The PDK used here is ASAP7 with modified .lib files: the timing, capacitance and power values were changed, while the .lef, .gds and wire RC files are unchanged. All results below are for the modified .lib, and differ from what the original PDK gives.

### src/rtl/layer_y_rx_15_16.sv
// layer_y_rx_15_16: receiving end of a layer's y sample stream.
// Collects LEN signed samples into a frame buffer and then holds the frame
// until the consumer releases it. While collecting, it tracks the running
// signed maximum and its index. The buffer can be read at any time through
// a registered read port.
//
// Handshake: a sample transfers on a rising edge where s_valid_y=1 and
// s_ready_y=1. s_ready_y depends only on the FSM state, never on s_valid_y.
// The upstream block keeps its sample stable while it is not accepted.
//
// The consumer's release input is named frame_release because "release" is a
// reserved word in SystemVerilog. state_dbg exposes the FSM state for checkers
// (0 = FILL, 1 = HOLD).
module layer_y_rx_15_16 #(
  parameter int WIDTH = 16,
  parameter int LEN   = 15,
  parameter int ADDR  = 4
) (
  input  logic                    clk,
  input  logic                    reset,
  input  logic signed [WIDTH-1:0] s_data_in_y,
  input  logic                    s_valid_y,
  output logic                    s_ready_y,
  input  logic        [ADDR-1:0]  rd_addr,
  output logic signed [WIDTH-1:0] rd_data,
  output logic                    frame_valid,
  output logic                    frame_done,
  output logic signed [WIDTH-1:0] max_val,
  output logic        [ADDR-1:0]  max_idx,
  input  logic                    frame_release,
  output logic                    state_dbg
);

  typedef enum logic {
    FILL = 1'b0,
    HOLD = 1'b1
  } state_e;

  localparam int DEPTH = 1 << ADDR;
  localparam logic [ADDR-1:0] LAST_IDX = ADDR'(LEN - 1);
  localparam logic [ADDR:0]   LEN_EXT  = (ADDR + 1)'(LEN);

  state_e state_q, state_d;
  logic [ADDR-1:0] idx_q;
  logic signed [WIDTH-1:0] buf_mem [0:DEPTH-1];
  logic xfer;
  logic last_xfer;

  assign xfer      = s_valid_y & s_ready_y;
  assign last_xfer = xfer & (idx_q == LAST_IDX);
  assign state_dbg = state_q;

  // State register.
  always_ff @(posedge clk or negedge reset) begin
    if (!reset) state_q <= FILL;
    else        state_q <= state_d;
  end

  // Next-state and state-decoded outputs.
  always_comb begin
    state_d     = state_q;
    s_ready_y   = 1'b0;
    frame_valid = 1'b0;
    case (state_q)
      FILL: begin
        s_ready_y = 1'b1;
        if (last_xfer) state_d = HOLD;
      end
      HOLD: begin
        frame_valid = 1'b1;
        if (frame_release) state_d = FILL;
      end
      default: state_d = FILL;
    endcase
  end

  // Write index: advances on each transfer and wraps when the frame completes.
  always_ff @(posedge clk or negedge reset) begin
    if (!reset) begin
      idx_q <= '0;
    end else if (xfer) begin
      if (last_xfer) idx_q <= '0;
      else           idx_q <= idx_q + 1'b1;
    end
  end

  // One-cycle pulse in the first HOLD cycle.
  always_ff @(posedge clk or negedge reset) begin
    if (!reset) frame_done <= 1'b0;
    else        frame_done <= last_xfer;
  end

  // Running maximum: index 0 loads unconditionally, later samples replace
  // only when strictly greater so ties keep the lowest index.
  always_ff @(posedge clk or negedge reset) begin
    if (!reset) begin
      max_val <= '0;
      max_idx <= '0;
    end else if (xfer) begin
      if ((idx_q == '0) || (s_data_in_y > max_val)) begin
        max_val <= s_data_in_y;
        max_idx <= idx_q;
      end
    end
  end

  // Frame buffer storage; deliberately not reset.
  always_ff @(posedge clk) begin
    if (xfer) buf_mem[idx_q] <= s_data_in_y;
  end

  // Registered read port; out-of-frame addresses read as zero. A read of the
  // address being written this cycle returns the previous contents.
  always_ff @(posedge clk or negedge reset) begin
    if (!reset) begin
      rd_data <= '0;
    end else if ({1'b0, rd_addr} < LEN_EXT) begin
      rd_data <= buf_mem[rd_addr];
    end else begin
      rd_data <= '0;
    end
  end

endmodule

### config.mk
export PLATFORM = asap7
export DESIGN_NAME = layer_y_rx_15_16
export DESIGN_NICKNAME = d
export VERILOG_FILES = /design/src/rtl/layer_y_rx_15_16.sv
export SDC_FILE = /design/constraint.sdc
export NUM_CORES = 1
export LEC_CHECK = 0
export ABC_AREA = 0
export BUFFER_PORTS_ARGS = -buffer_cell BUFx2_ASAP7_75t_R
export CAP_MARGIN = 10
export CELL_PAD_IN_SITES_DETAIL_PLACEMENT = 1
export CELL_PAD_IN_SITES_GLOBAL_PLACEMENT = 1
export CORE_AREA = 1 1 21.5 21.7
export CORNER = TC
export CTS_CLUSTER_SIZE = 10
export DETAILED_ROUTE_END_ITERATION = 12
export DIE_AREA = 0 0 22.5 22.7
export PLACE_DENSITY = 0.88
export SYNTH_ARGS = -nofsm -noshare
export SYNTH_HDL_FRONTEND = slang
export SYNTH_SLANG_ARGS = --single-unit
export TC_NLDM_LIB_FILES = /design/modified/asap7sc7p5t_AO_RVT_TT_nldm_211120.lib /design/modified/asap7sc7p5t_INVBUF_RVT_TT_nldm_220122.lib /design/modified/asap7sc7p5t_OA_RVT_TT_nldm_211120.lib /design/modified/asap7sc7p5t_SIMPLE_RVT_TT_nldm_211120.lib /design/modified/asap7sc7p5t_SEQ_RVT_TT_nldm_220123.lib
### constraint.sdc
# times in ps, capacitances in fF
create_clock -name clk -period 508 [get_ports clk]
set_input_delay 25.4 -clock clk [delete_from_list [all_inputs] [get_ports clk]]
set_output_delay 25.4 -clock clk [all_outputs]
set_load 3 [all_outputs]
### asap7_excerpts/config.mk
# Excerpt of asap7/config.mk
# The design's config.mk overrides what is set with ?=.
export DONT_USE_CELLS          = *x1p*_ASAP7* *xp*_ASAP7*
export DONT_USE_CELLS          += SDF* ICG*
export MIN_ROUTING_LAYER       ?= M2
export MIN_CLK_ROUTING_LAYER   ?= M4
export MAX_ROUTING_LAYER       ?= M7
### asap7_excerpts/tech.lef
# Excerpt of asap7/lef/asap7_tech_1x_201209.lef
LAYER M2
  TYPE ROUTING ;
  DIRECTION HORIZONTAL ;
  WIDTH 0.018 ;
  PITCH 0.045 0.036 ;
END M2
LAYER M3
  TYPE ROUTING ;
  DIRECTION VERTICAL ;
  PITCH 0.036 ;
  WIDTH 0.018 ;
END M3
LAYER M4
  TYPE ROUTING ;
  DIRECTION HORIZONTAL ;
  PITCH 0.048 ;
  WIDTH 0.024 ;
END M4
LAYER M5
  TYPE ROUTING ;
  DIRECTION VERTICAL ;
  PITCH 0.048 ;
  WIDTH 0.024 ;
END M5
LAYER M6
  TYPE ROUTING ;
  DIRECTION HORIZONTAL ;
  PITCH 0.064 ;
  WIDTH 0.032 ;
END M6
LAYER M7
  TYPE ROUTING ;
  DIRECTION VERTICAL ;
  PITCH 0.064 ;
  WIDTH 0.032 ;
  TYPE ROUTING ;
  DIRECTION VERTICAL ;
END M7
# Excerpt of asap7/lef/asap7sc7p5t_28_R_1x_220121a.lef
SITE asap7sc7p5t
  CLASS CORE ;
  SIZE 0.054 BY 0.270 ;
END asap7sc7p5t
### asap7_excerpts/setRC.tcl
# Excerpt of asap7/setRC.tcl
# Resistance in kohm and capacitance in fF, per um of wire. Final timing uses extracted values instead.
set_layer_rc -layer M2 -resistance 4.62311E-02 -capacitance 1.84542E-01
set_layer_rc -layer M3 -resistance 3.63251E-02 -capacitance 1.53955E-01
set_layer_rc -layer M4 -resistance 2.03083E-02 -capacitance 1.89434E-01
set_layer_rc -layer M5 -resistance 1.93005E-02 -capacitance 1.71593E-01
set_layer_rc -layer M6 -resistance 1.18619E-02 -capacitance 1.76146E-01
set_layer_rc -layer M7 -resistance 1.25311E-02 -capacitance 1.47030E-01
set_wire_rc -signal -resistance 3.23151E-02 -capacitance 1.73323E-01
set_wire_rc -clock -resistance 5.13971E-02 -capacitance 1.44549E-01
### asap7_excerpts/modified/cells.lib
/* modified .lib: these are not the original PDK's values */
/* An excerpt, not the whole library; the values are the modified ones that the flow read. It holds,
   for a selection of cell families, the type with the most instances after synthesis of the first
   run. Some cells of the worst setup path after layout of the first run are included. Some of that
   path's arcs have their delay table, with only the index points near the path's slews and loads.
   Of an arc's conditions, only those that set its delay on the path are kept. Further tables are
   examples, with their first few index points only. All files have the units and conditions of the
   first. Other cells, attributes and tables are omitted. */
/* /design/modified/asap7sc7p5t_AO_RVT_TT_nldm_211120.lib (modified) */
library (asap7sc7p5t_AO_RVT_TT_nldm_211120) {
  delay_model : table_lookup;
  capacitive_load_unit (1,ff);
  leakage_power_unit : "1pW";
  time_unit : "1ps";
  voltage_unit : "1V";
  nom_voltage : 0.7;
  lu_table_template (delay_template_7x7_x1) {
    variable_1 : input_net_transition;
    variable_2 : total_output_net_capacitance;
  }
  power_lut_template (power_template_7x7_x1) {
    variable_1 : input_transition_time;
    variable_2 : total_output_net_capacitance;
  }
  cell (AO21x1_ASAP7_75t_R) {
    area : 0.08748;
    leakage_power () {
      value : 59.4532;
    }
    pin (Y) {
      direction : output;
      function : "(A1 * A2) + (B)";
      timing () {
        related_pin : "A1";
        timing_sense : positive_unate;
        timing_type : combinational;
        cell_rise (delay_template_7x7_x1) {
          index_1 ("20, 40");
          index_2 ("5.76, 11.52, 23.04");
          values ( \
            "45.3264, 70.5926, 120.993", \
            "49.1689, 74.4369, 124.824" \
          );
        }
      }
      internal_power () {
        related_pin : "B";
        when : "(!A1 * !A2)";
        rise_power (power_template_7x7_x1) {
          index_1 ("5, 10, 20");
          index_2 ("0.72, 1.44, 2.88");
          values ( \
            "0.0586218, 0.0609731, 0.0628981", \
            "0.056209, 0.0584275, 0.0604232", \
            "0.0538449, 0.0557146, 0.0582332" \
          );
        }
      }
    }
    pin (A1) {
      direction : input;
      capacitance : 0.67279;
      rise_capacitance : 0.67279;
      fall_capacitance : 0.66245;
    }
    pin (A2) {
      direction : input;
      capacitance : 0.689724;
      rise_capacitance : 0.689724;
      fall_capacitance : 0.689228;
    }
    pin (B) {
      direction : input;
      capacitance : 0.690592;
      rise_capacitance : 0.683057;
      fall_capacitance : 0.690592;
    }
  }
}
/* /design/modified/asap7sc7p5t_INVBUF_RVT_TT_nldm_220122.lib (modified) */
library (asap7sc7p5t_INVBUF_RVT_TT_nldm_211120) {
  lu_table_template (delay_template_7x7_x1) {
    variable_1 : input_net_transition;
    variable_2 : total_output_net_capacitance;
  }
  cell (BUFx2_ASAP7_75t_R) {
    area : 0.0729;
    leakage_power () {
      value : 72.3058;
    }
    pin (Y) {
      direction : output;
      function : "A";
    }
    pin (A) {
      direction : input;
      capacitance : 0.582364;
      rise_capacitance : 0.582364;
      fall_capacitance : 0.582311;
    }
  }
  cell (BUFx6f_ASAP7_75t_R) {
    area : 0.1458;
    pin (Y) {
      direction : output;
      function : "A";
      timing () {
        related_pin : "A";
        timing_sense : positive_unate;
        timing_type : combinational;
        cell_rise (delay_template_7x7_x1) {
          index_1 ("40, 80, 160");
          index_2 ("11.52, 23.04");
          values ( \
            "31.793, 39.852", \
            "38.8509, 46.9203", \
            "48.3649, 56.4611" \
          );
        }
      }
    }
    pin (A) {
      direction : input;
      capacitance : 1.31113;
      rise_capacitance : 1.30984;
      fall_capacitance : 1.31113;
    }
  }
  cell (INVx1_ASAP7_75t_R) {
    area : 0.04374;
    leakage_power () {
      value : 24.5562;
    }
    pin (Y) {
      direction : output;
      function : "!A";
      timing () {
        related_pin : "A";
        timing_sense : negative_unate;
        timing_type : combinational;
        cell_rise (delay_template_7x7_x1) {
          index_1 ("5, 10, 20");
          index_2 ("0.72, 1.44, 2.88");
          values ( \
            "7.32158, 10.4317, 16.51", \
            "9.22132, 12.3129, 18.3517", \
            "12.2888, 16.1847, 22.4345" \
          );
        }
      }
    }
    pin (A) {
      direction : input;
      capacitance : 0.781109;
      rise_capacitance : 0.781109;
      fall_capacitance : 0.780755;
    }
  }
}
/* /design/modified/asap7sc7p5t_OA_RVT_TT_nldm_211120.lib (modified) */
library (asap7sc7p5t_OA_RVT_TT_nldm_211120) {
  lu_table_template (delay_template_7x7_x1) {
    variable_1 : input_net_transition;
    variable_2 : total_output_net_capacitance;
  }
  cell (OA21x2_ASAP7_75t_R) {
    area : 0.10206;
    leakage_power () {
      value : 81.7981;
    }
    pin (Y) {
      direction : output;
      function : "(A1 * B) + (A2 * B)";
      timing () {
        related_pin : "B";
        timing_sense : positive_unate;
        timing_type : combinational;
        when : "(A1 * !A2)";
        cell_rise (delay_template_7x7_x1) {
          index_1 ("10, 20");
          index_2 ("1.44, 2.88");
          values ( \
            "43.8223, 50.8434", \
            "48.1939, 55.2038" \
          );
        }
      }
    }
    pin (A1) {
      direction : input;
      capacitance : 0.610152;
      rise_capacitance : 0.601859;
      fall_capacitance : 0.610152;
    }
    pin (A2) {
      direction : input;
      capacitance : 0.64338;
      rise_capacitance : 0.642316;
      fall_capacitance : 0.64338;
    }
    pin (B) {
      direction : input;
      capacitance : 0.629919;
      rise_capacitance : 0.629919;
      fall_capacitance : 0.621622;
    }
  }
}
/* /design/modified/asap7sc7p5t_SIMPLE_RVT_TT_nldm_211120.lib (modified) */
library (asap7sc7p5t_SIMPLE_RVT_TT_nldm_211120) {
  lu_table_template (delay_template_7x7_x1) {
    variable_1 : input_net_transition;
    variable_2 : total_output_net_capacitance;
  }
  power_lut_template (power_template_7x7_x1) {
    variable_1 : input_transition_time;
    variable_2 : total_output_net_capacitance;
  }
  cell (AND2x2_ASAP7_75t_R) {
    area : 0.08748;
    leakage_power () {
      value : 94.3652;
    }
    pin (Y) {
      direction : output;
      function : "(A * B)";
    }
    pin (A) {
      direction : input;
      capacitance : 0.454326;
      rise_capacitance : 0.454326;
      fall_capacitance : 0.441897;
    }
    pin (B) {
      direction : input;
      capacitance : 0.494743;
      rise_capacitance : 0.494463;
      fall_capacitance : 0.494743;
    }
  }
  cell (AND4x1_ASAP7_75t_R) {
    area : 0.10206;
    pin (Y) {
      direction : output;
      function : "(A * B * C * D)";
      timing () {
        related_pin : "A";
        timing_sense : positive_unate;
        timing_type : combinational;
        cell_rise (delay_template_7x7_x1) {
          index_1 ("20, 40");
          index_2 ("0.72, 1.44, 2.88");
          values ( \
            "42.8407, 48.7098, 58.6185", \
            "50.1906, 56.1489, 66.0651" \
          );
        }
      }
    }
    pin (A) {
      direction : input;
      capacitance : 0.558943;
      rise_capacitance : 0.557855;
      fall_capacitance : 0.558943;
    }
    pin (B) {
      direction : input;
      capacitance : 0.51937;
      rise_capacitance : 0.51937;
      fall_capacitance : 0.508699;
    }
    pin (C) {
      direction : input;
      capacitance : 0.516346;
      rise_capacitance : 0.516346;
      fall_capacitance : 0.503925;
    }
    pin (D) {
      direction : input;
      capacitance : 0.533712;
      rise_capacitance : 0.533712;
      fall_capacitance : 0.521514;
    }
  }
  cell (AND4x2_ASAP7_75t_R) {
    area : 0.11664;
    pin (Y) {
      direction : output;
      function : "(A * B * C * D)";
      timing () {
        related_pin : "A";
        timing_sense : positive_unate;
        timing_type : combinational;
        cell_rise (delay_template_7x7_x1) {
          index_1 ("20, 40, 80");
          index_2 ("1.44, 2.88");
          values ( \
            "51.6048, 58.3451", \
            "59.9608, 66.6405", \
            "72.6654, 79.491" \
          );
        }
      }
    }
    pin (A) {
      direction : input;
      capacitance : 0.558456;
      rise_capacitance : 0.557546;
      fall_capacitance : 0.558456;
    }
    pin (B) {
      direction : input;
      capacitance : 0.518086;
      rise_capacitance : 0.518086;
      fall_capacitance : 0.507809;
    }
    pin (C) {
      direction : input;
      capacitance : 0.515762;
      rise_capacitance : 0.515762;
      fall_capacitance : 0.504248;
    }
    pin (D) {
      direction : input;
      capacitance : 0.531867;
      rise_capacitance : 0.531867;
      fall_capacitance : 0.51994;
    }
  }
  cell (MAJx2_ASAP7_75t_R) {
    area : 0.13122;
    leakage_power () {
      value : 167.145;
    }
    pin (Y) {
      direction : output;
      function : "(A * B) + (A * C) + (B * C)";
      timing () {
        related_pin : "A";
        timing_sense : positive_unate;
        timing_type : combinational;
        cell_rise (delay_template_7x7_x1) {
          index_1 ("5, 10");
          index_2 ("1.44, 2.88");
          values ( \
            "32.7097, 38.514", \
            "34.9364, 40.7291" \
          );
        }
      }
    }
    pin (A) {
      direction : input;
      capacitance : 0.78288;
      rise_capacitance : 0.782403;
      fall_capacitance : 0.78288;
    }
    pin (B) {
      direction : input;
      capacitance : 1.4773;
      rise_capacitance : 1.46559;
      fall_capacitance : 1.4773;
    }
    pin (C) {
      direction : input;
      capacitance : 1.2563;
      rise_capacitance : 1.2563;
      fall_capacitance : 1.25521;
    }
  }
  cell (NAND2x1_ASAP7_75t_R) {
    area : 0.08748;
    leakage_power () {
      value : 46.5301;
    }
    pin (Y) {
      direction : output;
      function : "(!A) + (!B)";
      timing () {
        related_pin : "A";
        timing_sense : negative_unate;
        timing_type : combinational;
        cell_rise (delay_template_7x7_x1) {
          index_1 ("5, 10, 20");
          index_2 ("0.72, 1.44");
          values ( \
            "12.5563, 16.143", \
            "14.6319, 18.3363", \
            "19.0583, 22.6929" \
          );
        }
      }
      internal_power () {
        related_pin : "B";
        rise_power (power_template_7x7_x1) {
          index_1 ("5, 10, 20");
          index_2 ("0.72, 1.44, 2.88");
          values ( \
            "0.172567, 0.179431, 0.184991", \
            "0.165778, 0.171156, 0.177377", \
            "0.159062, 0.163154, 0.169353" \
          );
        }
      }
    }
    pin (A) {
      direction : input;
      capacitance : 1.12881;
      rise_capacitance : 1.12881;
      fall_capacitance : 1.08753;
    }
    pin (B) {
      direction : input;
      capacitance : 1.12898;
      rise_capacitance : 1.12728;
      fall_capacitance : 1.12898;
    }
  }
  cell (NOR2x1_ASAP7_75t_R) {
    area : 0.08748;
    leakage_power () {
      value : 50.8789;
    }
    pin (Y) {
      direction : output;
      function : "(!A * !B)";
      timing () {
        related_pin : "A";
        timing_sense : negative_unate;
        timing_type : combinational;
        cell_rise (delay_template_7x7_x1) {
          index_1 ("5, 10");
          index_2 ("0.72, 1.44, 2.88");
          values ( \
            "14.7189, 19.1684, 27.9339", \
            "17.1035, 21.5881, 30.3992" \
          );
        }
      }
    }
    pin (A) {
      direction : input;
      capacitance : 1.02139;
      rise_capacitance : 0.983018;
      fall_capacitance : 1.02139;
    }
    pin (B) {
      direction : input;
      capacitance : 1.03752;
      rise_capacitance : 1.03752;
      fall_capacitance : 1.035;
    }
  }
  cell (OR3x1_ASAP7_75t_R) {
    area : 0.08748;
    leakage_power () {
      value : 58.284;
    }
    pin (Y) {
      direction : output;
      function : "(A) + (B) + (C)";
      timing () {
        related_pin : "A";
        timing_sense : positive_unate;
        timing_type : combinational;
        cell_rise (delay_template_7x7_x1) {
          index_1 ("5, 10, 20");
          index_2 ("0.72, 1.44");
          values ( \
            "23.5493, 28.966", \
            "26.5153, 31.9218", \
            "31.6041, 37.0236" \
          );
        }
      }
    }
    pin (A) {
      direction : input;
      capacitance : 0.532358;
      rise_capacitance : 0.532358;
      fall_capacitance : 0.530471;
    }
    pin (B) {
      direction : input;
      capacitance : 0.497756;
      rise_capacitance : 0.487569;
      fall_capacitance : 0.497756;
    }
    pin (C) {
      direction : input;
      capacitance : 0.498013;
      rise_capacitance : 0.486876;
      fall_capacitance : 0.498013;
    }
  }
  cell (TIEHIx1_ASAP7_75t_R) {
    area : 0.04374;
    leakage_power () {
      value : 0.552405;
    }
    pin (H) {
      direction : output;
      function : "1";
    }
  }
  cell (XOR2x2_ASAP7_75t_R) {
    area : 0.16038;
    leakage_power () {
      value : 105.29;
    }
    pin (Y) {
      direction : output;
      function : "(A * !B) + (!A * B)";
      timing () {
        related_pin : "A";
        timing_sense : negative_unate;
        timing_type : combinational;
        when : "B";
        cell_rise (delay_template_7x7_x1) {
          index_1 ("20, 40, 80");
          index_2 ("1.44, 2.88");
          values ( \
            "70.7733, 77.9631", \
            "80.6698, 87.9314", \
            "94.9591, 102.183" \
          );
        }
      }
    }
    pin (A) {
      direction : input;
      capacitance : 0.976087;
      rise_capacitance : 0.889496;
      fall_capacitance : 0.976087;
    }
    pin (B) {
      direction : input;
      capacitance : 1.03035;
      rise_capacitance : 1.03035;
      fall_capacitance : 1.0222;
    }
  }
}
/* /design/modified/asap7sc7p5t_SEQ_RVT_TT_nldm_220123.lib (modified) */
library (asap7sc7p5t_SEQ_RVT_TT_nldm_220123) {
  lu_table_template (delay_template_7x7) {
    variable_1 : input_net_transition;
    variable_2 : total_output_net_capacitance;
  }
  power_lut_template (passive_power_template_7x1) {
    variable_1 : input_transition_time;
  }
  cell (DFFASRHQNx1_ASAP7_75t_R) {
    area : 0.37908;
    pin (QN) {
      direction : output;
      function : "IQN";
      timing () {
        related_pin : "CLK";
        timing_sense : non_unate;
        timing_type : rising_edge;
        cell_fall (delay_template_7x7) {
          index_1 ("10, 20");
          index_2 ("2.88, 5.76, 11.52");
          values ( \
            "71.0138, 84.8457, 107.114", \
            "74.4754, 88.3098, 110.58" \
          );
        }
      }
    }
    pin (CLK) {
      direction : input;
      capacitance : 0.421238;
      rise_capacitance : 0.421238;
      fall_capacitance : 0.419597;
    }
    pin (D) {
      direction : input;
      capacitance : 0.511128;
      rise_capacitance : 0.511128;
      fall_capacitance : 0.508467;
    }
    pin (RESETN) {
      direction : input;
      capacitance : 0.673209;
      rise_capacitance : 0.673209;
      fall_capacitance : 0.670965;
    }
    pin (SETN) {
      direction : input;
      capacitance : 0.9823;
      rise_capacitance : 0.980288;
      fall_capacitance : 0.9823;
    }
    ff (IQN,IQNN) {
      clear : "!SETN";
      clocked_on : "CLK";
      next_state : "!D";
      preset : "!RESETN";
    }
  }
  cell (DFFHQNx1_ASAP7_75t_R) {
    area : 0.2916;
    leakage_power () {
      value : 211.358;
    }
    pin (QN) {
      direction : output;
      function : "IQN";
    }
    pin (CLK) {
      direction : input;
      capacitance : 0.43201;
      rise_capacitance : 0.431765;
      fall_capacitance : 0.43201;
      internal_power () {
        when : "(!D * !QN)";
        fall_power (passive_power_template_7x1) {
          index_1 ("5, 10");
          values ( \
            "0.321349, 0.319427" \
          );
        }
      }
    }
    pin (D) {
      direction : input;
      capacitance : 0.508528;
      rise_capacitance : 0.508528;
      fall_capacitance : 0.505692;
    }
    ff (IQN,IQNN) {
      clocked_on : "CLK";
      next_state : "!D";
    }
  }
}
# results with the modified .lib
Use of the excerpt's cells after synthesis of the first run --
Instances and area:
- DFFHQNx1 | count 256, total area 74.650 um^2
- AO21x1 | count 207, total area 18.108 um^2
- NAND2x1 | count 194, total area 16.971 um^2
- INVx1 | count 156, total area 6.823 um^2
- OA21x2 | count 153, total area 15.615 um^2
- BUFx2 | count 147, total area 10.716 um^2
- NOR2x1 | count 114, total area 9.973 um^2
- AND2x2 | count 63, total area 5.511 um^2
- OR3x1 | count 50, total area 4.374 um^2
- DFFASRHQNx1 | count 42, total area 15.921 um^2
- XOR2x2 | count 13, total area 2.085 um^2
- AND4x1 | count 6, total area 0.612 um^2
- MAJx2 | count 4, total area 0.525 um^2
- BUFx6f | count 3, total area 0.437 um^2
- AND4x2 | count 1, total area 0.117 um^2
- TIEHIx1 | count 1, total area 0.044 um^2
- types not in the excerpt (15) | count 213, total area 24.669 um^2
- total | count 1623, total area 207.153 um^2

Cell delays on the worst setup path of the routed design of the first run --
With extracted wires. A load is pins plus wire; the timer also models wire resistance, so a delay can differ from the table's value at that load.
Launch: kind register -> register, launch clock arrival 99.6 ps
Arcs:
- DFFASRHQNx1 | arc CLK to QN, edges rise to fall, wire delay to the input 0.0 ps, input slew 14.1 ps, load capacitance 3.13 fF, arc delay 73.5 ps, output arrival 173.1 ps
- XOR2x2 | arc A to Y, edges fall to rise, wire delay to the input 0.2 ps, input slew 41.4 ps, load capacitance 2.24 fF, arc delay 85.1 ps, output arrival 258.4 ps
- AND4x1 | arc A to Y, edges rise to rise, wire delay to the input 0.1 ps, input slew 31.5 ps, load capacitance 2.17 fF, arc delay 58.0 ps, output arrival 316.5 ps
- AND4x2 | arc A to Y, edges rise to rise, wire delay to the input 0.2 ps, input slew 39.3 ps, load capacitance 2.52 fF, arc delay 64.5 ps, output arrival 381.2 ps
- AO21x1 | arc A1 to Y, edges rise to rise, wire delay to the input 0.4 ps, input slew 31.2 ps, load capacitance 7.72 fF, arc delay 55.4 ps, output arrival 437.0 ps
- BUFx6f | arc A to Y, edges rise to rise, wire delay to the input 0.8 ps, input slew 82.9 ps, load capacitance 14.10 fF, arc delay 40.4 ps, output arrival 478.2 ps
- AO221x1 | arc B1 to Y, edges rise to rise, wire delay to the input 0.7 ps, input slew 28.1 ps, load capacitance 0.87 fF, arc delay 34.1 ps, output arrival 513.0 ps
- OA21x2 | arc B to Y, edges rise to rise, wire delay to the input 0.1 ps, input slew 17.6 ps, load capacitance 0.70 fF, arc delay 43.5 ps, output arrival 556.7 ps
End of the path: arrival time 556.7 ps, data required time 586.1 ps, slack 29.3 ps

# results with the modified .lib
==> run metrics, run 1 <==
sequential area share after synthesis 43.7%; maximum VDD drop between 2 and 3 mV; CP Class flip-flop to flip-flop; critical path arrival ~560 ps; setup TNS 0 ps; part of the cycle the worst path needs 94.2%; post-route ant nets 0; Worst Slack Setup Final 29.3 ps; first-pass GRT wire length 7270 microns; Layout Nets 1728; Netlist cell types 31; Avg Vias per Cell 7.72; post-CTS setup repair buffer count 0; DRT M2 WL 1750 microns; outcome completed; Fmax about 2100 MHz; Yosys reg bits 298; PwrDens 11100 mW/mm^2; die area 511 sq um; Fillers 2825; most frequent cell after synthesis DFFHQNx1; Initial DRC Count 396; fin. max-slew vios 0; Cell Rows 76; Synth async-reset ratio 14.1%; Die W 22.5 microns; Worst setup SP type flip-flop; Congestion Overflow GR 0; Critical Path Fanout Max 15; CP delay by family, top compound AO/OA/AOI/OAI gates; first drt pass iteration count 5; Vias 14.5k; post-synthesis average cell area between 0.1 and 0.15 sq um; initial core utilization 49.3%; H-tree lvl count 2; post-CTS sizing 0; Slowest-stage cell, CP XOR2x2; share of layout cells above drive strength 1 33.6%; setup violators final 0; final WL about 4700 microns; M3 WL about 2300 microns; slew at the pin with the worst max-slew slack 201 ps; CP bufs+invs 1; Commonest cells post-synth DFFHQNx1, AO21x1, NAND2x1; DPL Wire Length around 3000 microns; Core ar. 420 sq um; ys flop type DFFHQNx1; clk slew on worst S/H paths 15 ps; Worst-Skew Late Latency 101 ps; worst path required time 586 ps; clock skew 6.80 ps; number of global-route vias before repair roughly 14k; worst slack, placed around 26 ps; Synth area leader DFFHQNx1; Synth warnings 1; RD Place Congestion 0.552; Clock Tree Buf Depth 3; crit path cell chain XOR2x2 > AND4x1 > AND4x2 > AO21x1 > BUFx6f > AO221x1 > OA21x2; P_leak 118 nW; root buffer cell BUFx4; Hold Fails Final Rpt 0; Slew headroom approximately 37%; port bufs 63; M4 Wirelength 557 microns; post-synthesis cell area around 210 sq um; crit end category flip-flop; gr usage total 11.1%; CTS sink cnt between 200 and 300; FF/Latch Area between 90 and 100 sq um; total CTS buffers 36; Area Growth Syn to Fin 7.52%; Synth top area share 36.0%; number of remaining DRC errors 0; worst hold path type input port to flip-flop; DR WL/cell 2.50 microns; RSZ-0062 raised after global routing false; Worst path max stage delay 85 ps; Multi-input gate area 98.3 sq um; IO Count 64; Max-cap violations 0; Post-Synthesis Cells about 1.6k; Final Critical Period 479 ps; TritonCTS clock tree done; Post-CTS Hold Buffers 31; Die H 22.7 microns; largest net degree at the start of global routing 54; Hold Slack 7.20 ps; Area contributors post-synth DFFHQNx1, AO21x1, NAND2x1; ANT cells 0
-- final timing paths --
| kind | slack, ps | depth (start not counted) | startpoint | end |
|---|---|---|---|---|
| max in group asynchronous | 451 | 4 | reset | rd_data[5] |
| worst max-delay path | 29 | 7 | max_val[13] | max_val[5] |
| worst min register to register | 72 | 2 | buf_mem[2][7] | buf_mem[2][7] |
| worst min-delay path | 7 | 3 | s_data_in_y[15] | buf_mem[1][15] |
| min in group asynchronous | 8 | 4 | reset | max_val[0] |
| worst max register to register | 29 | 7 | max_val[13] | max_val[5] |
-- worst min-delay path: cells and delay by family --
kind,cells,cell delay [ps]
buf+inv,2,55
compound gates,1,37
-- layout by cell type, fill, tap and decap left out, drive strengths merged, types with 3 or more instances in the layout --
master,n
AO221,17
OAI21,22
AO211,3
NAND2,194
OA211,123
INV,157
MAJ,4
AND4,7
XOR2,13
OR3,50
DFFASRHQN,42
AND2,63
NOR2,114
DFFHQN,256
OA21,153
AND3,28
AO21,207
TIEHI,42
BUF,211
OR2,7
AND5,4
-- layout make-up --
class | instances | area share, %
tie | 42 | 0.825
timing repair buffer | 155 | 5.92
clock inverter | 1 | 0.0393
tap | 152 | 1.99
multi-input combinational | 1015 | 44.1
inverter | 156 | 3.06
clock buffer | 56 | 3.36
sequential | 298 | 40.7
-- per-stage QoR --
| stage | power, mW | cells | area, sq um | utilization (%) |
|---|---|---|---|---|
| floorplan | 1.90 | 1664 | 209 | - |
| global placement | 2.03 | 1787 | 213 | 50.7 |
| detailed placement | 2.06 | 1787 | 213 | 50.7 |
| CTS | 2.49 | 1875 | 223 | 53.0 |
| global route | 2.59 | 1875 | 223 | 53.0 |
| finish | 2.48 | 1875 | 223 | 53.0 |
-- flip-flops by register name, summed over array words and instances, names as in the netlist --
name        flops
idx_q           4
buf_mem       256
rd_data        16
max_idx         4
max_val        16
frame_done      1
state_dbg       1
-- logic make-up (layout without fill, tap and decap cells) --
kind of cell               count (synthesis)  after routing  share of synthesized area (%)
AOI/OAI and AO/OA                        528            528                           26.2
and+or+nand+nor                          470            470                           20.0
buffers and inverters                    309            368                           8.81
DFF                                      298            298                           43.7
xor gates and xnor gates                  13             13                           1.01
adders and majority gates                  4              4                          0.253
other                                      1             42                         0.0211
-- layer usage --
metal | vias to the layer above | part of all wire [%] | global-route usage (%)
M7 | - | 0 | 0
M6 | 0 | 0 | 0
M5 | 0 | 1.6 | 1.65
M4 | 78 | 12 | 2.89
M3 | 849 | 49 | 23.3
M2 | 8053 | 37 | 26.2
M1 | 5500 | - | -
-- report_power, final --
group | switching, mW | internal [mW]
Combinational | 0.571 | 0.493
Clock | 0.231 | 0.189
Sequential | 0.258 | 0.738
Total | 1.06 | 1.42
Note: power is estimated with default switching activity, not from simulation.
==> run 2: changes to the inputs <==
==> constraint.sdc (replaced) <==
# times in ps, capacitances in fF
create_clock -name clk -period 508 [get_ports clk]
set_input_delay 50.8 -clock clk [delete_from_list [all_inputs] [get_ports clk]]
set_output_delay 50.8 -clock clk [all_outputs]
set_load 3 [all_outputs]
# results with the modified .lib
==> run 2 against run 1 <==
  * Sequential cell count unchanged
  * Worst hold slack better by 0.62 ps
  * Count of clock-buffer cells in the layout is 2 lower
  * Via count is 0.20% lower
  * Die area unchanged
  * Register-to-register slack got worse by 5 ps
  * Combinational power is essentially flat
  * Routed wire length fell by 0.79%
  * Sequential share of layout area up 0.16 points
  * Sequential power about the same
  * Highest routed layer unchanged
  * Clock power hardly changed
==> run metrics, run 2 (synthesized netlist as in run 1, its figures left out) <==
Critical Path Fanout Max 18 (+3); TritonCTS clock tree done; Congestion Overflow GR 0 (unchanged); port bufs 63 (unchanged); worst path required time 583 ps (-3 ps); largest net degree at the start of global routing 50 (-7.4%); RSZ-0062 raised after global routing false; Layout Nets 1713 (-0.87%); crit end category flip-flop; first-pass GRT wire length 7210 microns (-0.81%); slew at the pin with the worst max-slew slack 211 ps (+9.89 ps); ANT cells 0 (unchanged); total CTS buffers 36 (unchanged); Core ar. 420 sq um (unchanged); outcome completed; placed insts 1795 (+0.45%); Cell Rows 76 (unchanged); post-route ant nets 0 (unchanged); gr usage total 11.0% (-0.15 points); max FFs per register 256 (unchanged); clk slew on worst S/H paths 16 ps (about the same); root buffer cell BUFx4; P_leak 118 nW (-0.23%); DPL Wire Length 3050 microns (+1.2%); clock skew 7.75 ps (+0.942 ps); number of global-route vias before repair 13.8k (-0.15%); fin cells 1860 (-0.80%); CTS sink cnt 298 (unchanged); setup TNS 0 ps (unchanged); Fillers 2826 (+0.035%); number of remaining DRC errors 0 (unchanged); Worst-Skew Late Latency 100 ps (about the same); maximum VDD drop 3.01 mV (+12%); DR WL/cell 2.50 microns (about the same); die area 511 sq um (unchanged); Worst setup SP type flip-flop; share of layout cells above drive strength 1 33.0% (-0.58 points); H-tree lvl count 2 (unchanged); critical path arrival 559 ps (+2 ps); IO Count 64 (unchanged); Die W 22.5 microns (unchanged); Area Growth Syn to Fin 7.09%; most frequent cells in the layout DFFHQNx1, AO21x1, NAND2x1; Fmax 2070 MHz (-0.98%); Clock Tree Buf Depth 3 (unchanged); Max-cap violations 0 (unchanged); registers with the most flip-flops buf_mem: 256 flops, max_val: 16 flops, rd_data: 16 flops; Die H 22.7 microns (unchanged); RD Place Congestion 0.553 (+0.25%); Hold Fails Final Rpt 0 (unchanged); most common cell after layout, fill and taps aside DFFHQNx1; fin. max-slew vios 0 (unchanged); PwrDens 11200 mW/mm^2 (+0.31%); setup violators final 0 (unchanged); part of the cycle the worst path needs 95.2% (+0.94 points); Slew headroom 34.1% (-3.1 points); post-CTS setup repair buffer count 0 (unchanged); Final Critical Period 483 ps (+4.76 ps); Top reg by flops buf_mem; CP Class flip-flop to flip-flop; worst hold path type input port to flip-flop; first drt pass iteration count 4 (-1); final WL 4640 microns (-0.79%); initial core utilization 49.3% (unchanged); Initial DRC Count 277 (-30%); Vias 14.5k (-0.20%); Avg Vias per Cell 7.77 (+0.60%)
[run 2: final timing paths]
path                           startpoint             to  slack, ps  cells after the start
max                           max_val[13]     max_val[1]         25                      8
min                        s_data_in_y[8]  buf_mem[1][8]          8                      3
max reg2reg                   max_val[13]     max_val[1]         25                      8
min reg2reg                 buf_mem[2][8]  buf_mem[2][8]         72                      2
max in group asynchronous           reset    rd_data[15]        439                      3
min in group asynchronous           reset     max_val[0]         15                      3
[run 2: power by group]
| group | switching (mW) | total [mW] | leakage [nW] | internal (mW) |
|---|---|---|---|---|
| logic | 0.572 | 1.06 | 51.8 | 0.492 |
| clock network | 0.232 | 0.420 | 5.08 | 0.187 |
| registers | 0.258 | 0.996 | 60.7 | 0.738 |
| total | 1.06 | 2.48 | 118 | 1.42 |
[run 2: layout make-up]
type | instances | area, sq um | area share (%)
Multi-Input combinational cell | 1015 | 98.3 | 44.3
Sequential cell | 298 | 90.6 | 40.8
Tap cell | 152 | 4.43 | 2.00
Timing Repair Buffer | 140 | 12.3 | 5.56
Tie cell | 42 | 1.84 | 0.828
Clock inverter | 3 | 0.204 | 0.0920
Clock buffer | 54 | 7.35 | 3.31
Inverter | 156 | 6.82 | 3.08
[run 2: timing repair]
item | 4_1_cts | 5_1_grt
setup endpoints to repair | 0 | 0
resized for setup | 0 | 0
hold buffers | 7 | 1
hold endpoints to repair | 48 | 1
[run 2: critical path, cell delays in order (launching register included)]
cell and delay [ps]:
DFFASRHQNx1 75, XOR2x2 86, AND4x1 58, OAI21x1 34
AND5x1 45, BUFx3 34, AOI22x1 24, BUFx3 41
OA21x2 59
[run 2: through the flow]
step	power, mW	setup WS (ps)	area (sq um)	hold WS, ps	util (%)
after global routing	2.59	9.37	222	0.518	52.8
after global placement	2.03	36.4	214	71.1	50.9
after floorplan	1.90	44.4	209	29.0	-
final	2.48	24.6	222	7.81	52.8
after CTS	2.48	25.2	222	1.22	52.8
after detailed placement	2.06	27.4	214	71.6	50.9
[run 2: metal layers]
layer  part of all wire, %  global-route usage, %  up-vias  wire length (microns)
M3                      50                   23.3      780                   2310
M4                      10                   2.08       58                    475
M1                       -                      -     5470                      -
M2                      38                   26.1     8143                   1790
M7                       0                      0        -                      0
M6                       0                      0        0                      0
M5                     1.4                   1.55        0                     65
==> run 3: changes to the inputs <==
--- a/config.mk
+++ b/config.mk
@@ -10,12 +10,13 @@
 export CAP_MARGIN = 10
 export CELL_PAD_IN_SITES_DETAIL_PLACEMENT = 1
 export CELL_PAD_IN_SITES_GLOBAL_PLACEMENT = 1
-export CORE_AREA = 1 1 21.5 21.7
+export CORE_AREA = 1 1 21.3 21.5
 export CORNER = TC
+export CTS_BUF_LIST = BUFx2_ASAP7_75t_R BUFx4_ASAP7_75t_R BUFx8_ASAP7_75t_R
 export CTS_CLUSTER_SIZE = 10
 export DETAILED_ROUTE_END_ITERATION = 12
-export DIE_AREA = 0 0 22.5 22.7
-export PLACE_DENSITY = 0.88
+export DIE_AREA = 0 0 22.3 22.5
+export PLACE_DENSITY = 0.89
 export SYNTH_ARGS = -nofsm -noshare
 export SYNTH_HDL_FRONTEND = slang
 export SYNTH_SLANG_ARGS = --single-unit
==> constraint.sdc (replaced) <==
# times in ps, capacitances in fF
create_clock -name clk -period 508 [get_ports clk]
set_input_delay 101.6 -clock clk [delete_from_list [all_inputs] [get_ports clk]]
set_output_delay 101.6 -clock clk [all_outputs]
set_load 3 [all_outputs]
# results with the modified .lib
==> run 3 against run 2 <==
  * Non-clock buffer count rose by 10
  * Sequential power about the same
  * Clock skew down 0.053 ps
  * Largest cell class unchanged
  * First-iteration DRC count is 49% higher
  * Critical path depth is the same
  * Register-to-register slack better by 23 ps
  * Final cell count increased by 0.48%
  * Sequential cell count is the same
  * Worst hold slack better by 23 ps
==> run metrics, run 3 (synthesized netlist as in run 1, its figures left out) <==
gr usage total 11.1% (+0.10 points); TritonCTS clock tree done; Critical Path Fanout Max 5 (-13); Die H 22.5 microns (-0.88%); slew at the pin with the worst max-slew slack 202 ps (-8.51 ps); die area 502 sq um (-1.8%); post-route ant nets 0 (unchanged); outcome completed; port bufs 63 (unchanged); Slew headroom 36.7% (+2.7 points); fin cells 1869 (+0.48%); worst slack, placed -5.00 ps (-32.4 ps); IO Count 64 (unchanged); registers with the most flip-flops buf_mem: 256 flops, max_val: 16 flops, rd_data: 16 flops; initial core utilization 50.5% (+1.2 points); final WL 4620 microns (-0.45%); RD Place Congestion 0.560 (+1.1%); Post-CTS Hold Buffers 0 (-7); largest net degree at the start of global routing 43 (-14%); Fmax 2170 MHz (+5.0%); FF/Latch Area 90.6 sq um (unchanged); Max-cap violations 0 (unchanged); Area Growth Syn to Fin 7.73%; most common cell after layout, fill and taps aside DFFHQNx1; Worst-Skew Late Latency 99 ps (about the same); H-tree lvl count 2 (unchanged); Avg Vias per Cell 7.75 (-0.19%); Clock Tree Buf Depth 3 (unchanged); Layout Nets 1723 (+0.58%); number of remaining DRC errors 0 (unchanged); worst hold path type input port to flip-flop; CP Class flip-flop to flip-flop; Core ar. 410 sq um (-2.4%); root buffer cell BUFx4; Congestion Overflow GR 0 (unchanged); setup violators final 0 (unchanged); Hold Fails Final Rpt 0 (unchanged); worst path required time 598 ps (+14 ps); critical path arrival 550 ps (-9 ps); crit end category flip-flop; first-pass GRT wire length 7210 microns (about the same); ANT cells 0 (unchanged); maximum VDD drop 3.25 mV (+7.9%); Fillers 2843 (+0.60%); crit-path most repeated cell BUFx3; clk slew on worst S/H paths 15 ps (about the same); Worst path max stage delay 83 ps (-3 ps); M4 Wirelength 483 microns (+1.7%); most frequent cells in the layout DFFHQNx1, AO21x1, NAND2x1; DPL Wire Length 3130 microns (+2.6%); Vias 14.5k (+0.29%); RSZ-0062 raised after global routing false; Cell Rows 75 (-1.3%); Worst Slack Setup Final 47.6 ps (+23.1 ps); Hold Slack 30.7 ps (+22.9 ps); total CTS buffers 36 (unchanged); fin. max-slew vios 0 (unchanged); DR WL/cell 2.47 microns (-0.93%); Final Critical Period 460 ps (-23.1 ps); Multi-input gate area 98.3 sq um (unchanged); max FFs per register 256 (unchanged); placed insts 1811 (+0.89%); Initial DRC Count 412 (+49%); number of global-route vias before repair 13.7k (-0.51%); Top reg by flops buf_mem; PwrDens 11200 mW/mm^2 (about the same); P_leak 119 nW (+0.99%); setup TNS 0 ps (unchanged); post-CTS setup repair buffer count 0 (unchanged); Worst setup SP type flip-flop; M3 WL 2290 microns (-1.2%); Slowest-stage cell, CP XOR2x2; clock skew 7.69 ps (-0.0527 ps); post-CTS sizing 0 (unchanged); share of layout cells above drive strength 1 33.4% (+0.43 points); Die W 22.3 microns (-0.89%); crit path cell chain XOR2x2 > AND4x1 > AND4x2 > OAI21x1 > BUFx3 > BUFx3 > AO221x1 > OA21x2; CTS sink cnt 298 (unchanged); DRT M2 WL 1770 microns (-0.78%); first drt pass iteration count 4 (unchanged); Core Util, Final 54.4% (+1.6 points); part of the cycle the worst path needs 90.6% (-4.5 points)
==> run 3: cell count changes in the layout (fill, tap and decap cells not counted) <==
cell	delta
BUFx2	-8
BUFx10	+2
BUFx3	+16
BUFx8	+1
==> run 3: where the power goes <==
group | leakage, nW | switching [mW] | internal, mW
Sequential | 60.7 | 0.262 | 0.738
Clock | 5.20 | 0.231 | 0.192
Combinational | 52.8 | 0.576 | 0.497
==> run 3: area by class of cell <==
type,instances,share of cell area (%)
Clock buffer,55,3.37
Clock inverter,3,0.0915
Inverter,156,3.06
Multi-Input combinational cell,1015,44.0
Sequential cell,298,40.6
Tap cell,150,1.96
Tie cell,42,0.823
Timing Repair Buffer,150,6.08
==> run 3: worst paths after layout <==
path / from / to / slack (ps) / cells after the start
hold reg to reg: buf_mem[2][10] / buf_mem[2][10] / 72 / 2
min in group asynchronous: reset / max_idx[0] / 36 / 1
hold / removal: frame_release / state_dbg / 31 / 3
setup / recovery: max_val[13] / max_idx[0] / 48 / 8
max in group asynchronous: reset / rd_data[10] / 425 / 1
setup reg to reg: max_val[13] / max_idx[0] / 48 / 8
==> run 3: metrics by stage <==
stage          cell area [sq um]  power [mW]
3_3_place_gp                 215        2.04
5_1_grt                      223        2.60
4_1_cts                      223        2.50
2_1_floorplan                209        1.90
3_5_place_dp                 215        2.07
6_report                     223        2.50
==> run 3: per-layer routing <==
metal / vias up / global-route usage, % / part of all wire, %
M1: 5491 / - / -
M6: 0 / 0 / 0
M2: 8112 / 26.1 / 38
M3: 820 / 23.4 / 49
M7: - / 0 / 0
M5: 0 / 1.73 / 1.7
M4: 70 / 2.39 / 10
==> run 3: critical path: cells and delay by family, from the launching register on <==
| family | cells | cell delay, ps |
|---|---|---|
| compound gates | 3 | 117 |
| xor+xnor | 1 | 83 |
| buf+inv | 2 | 59 |
| flops | 1 | 76 |
| simple gates | 2 | 114 |
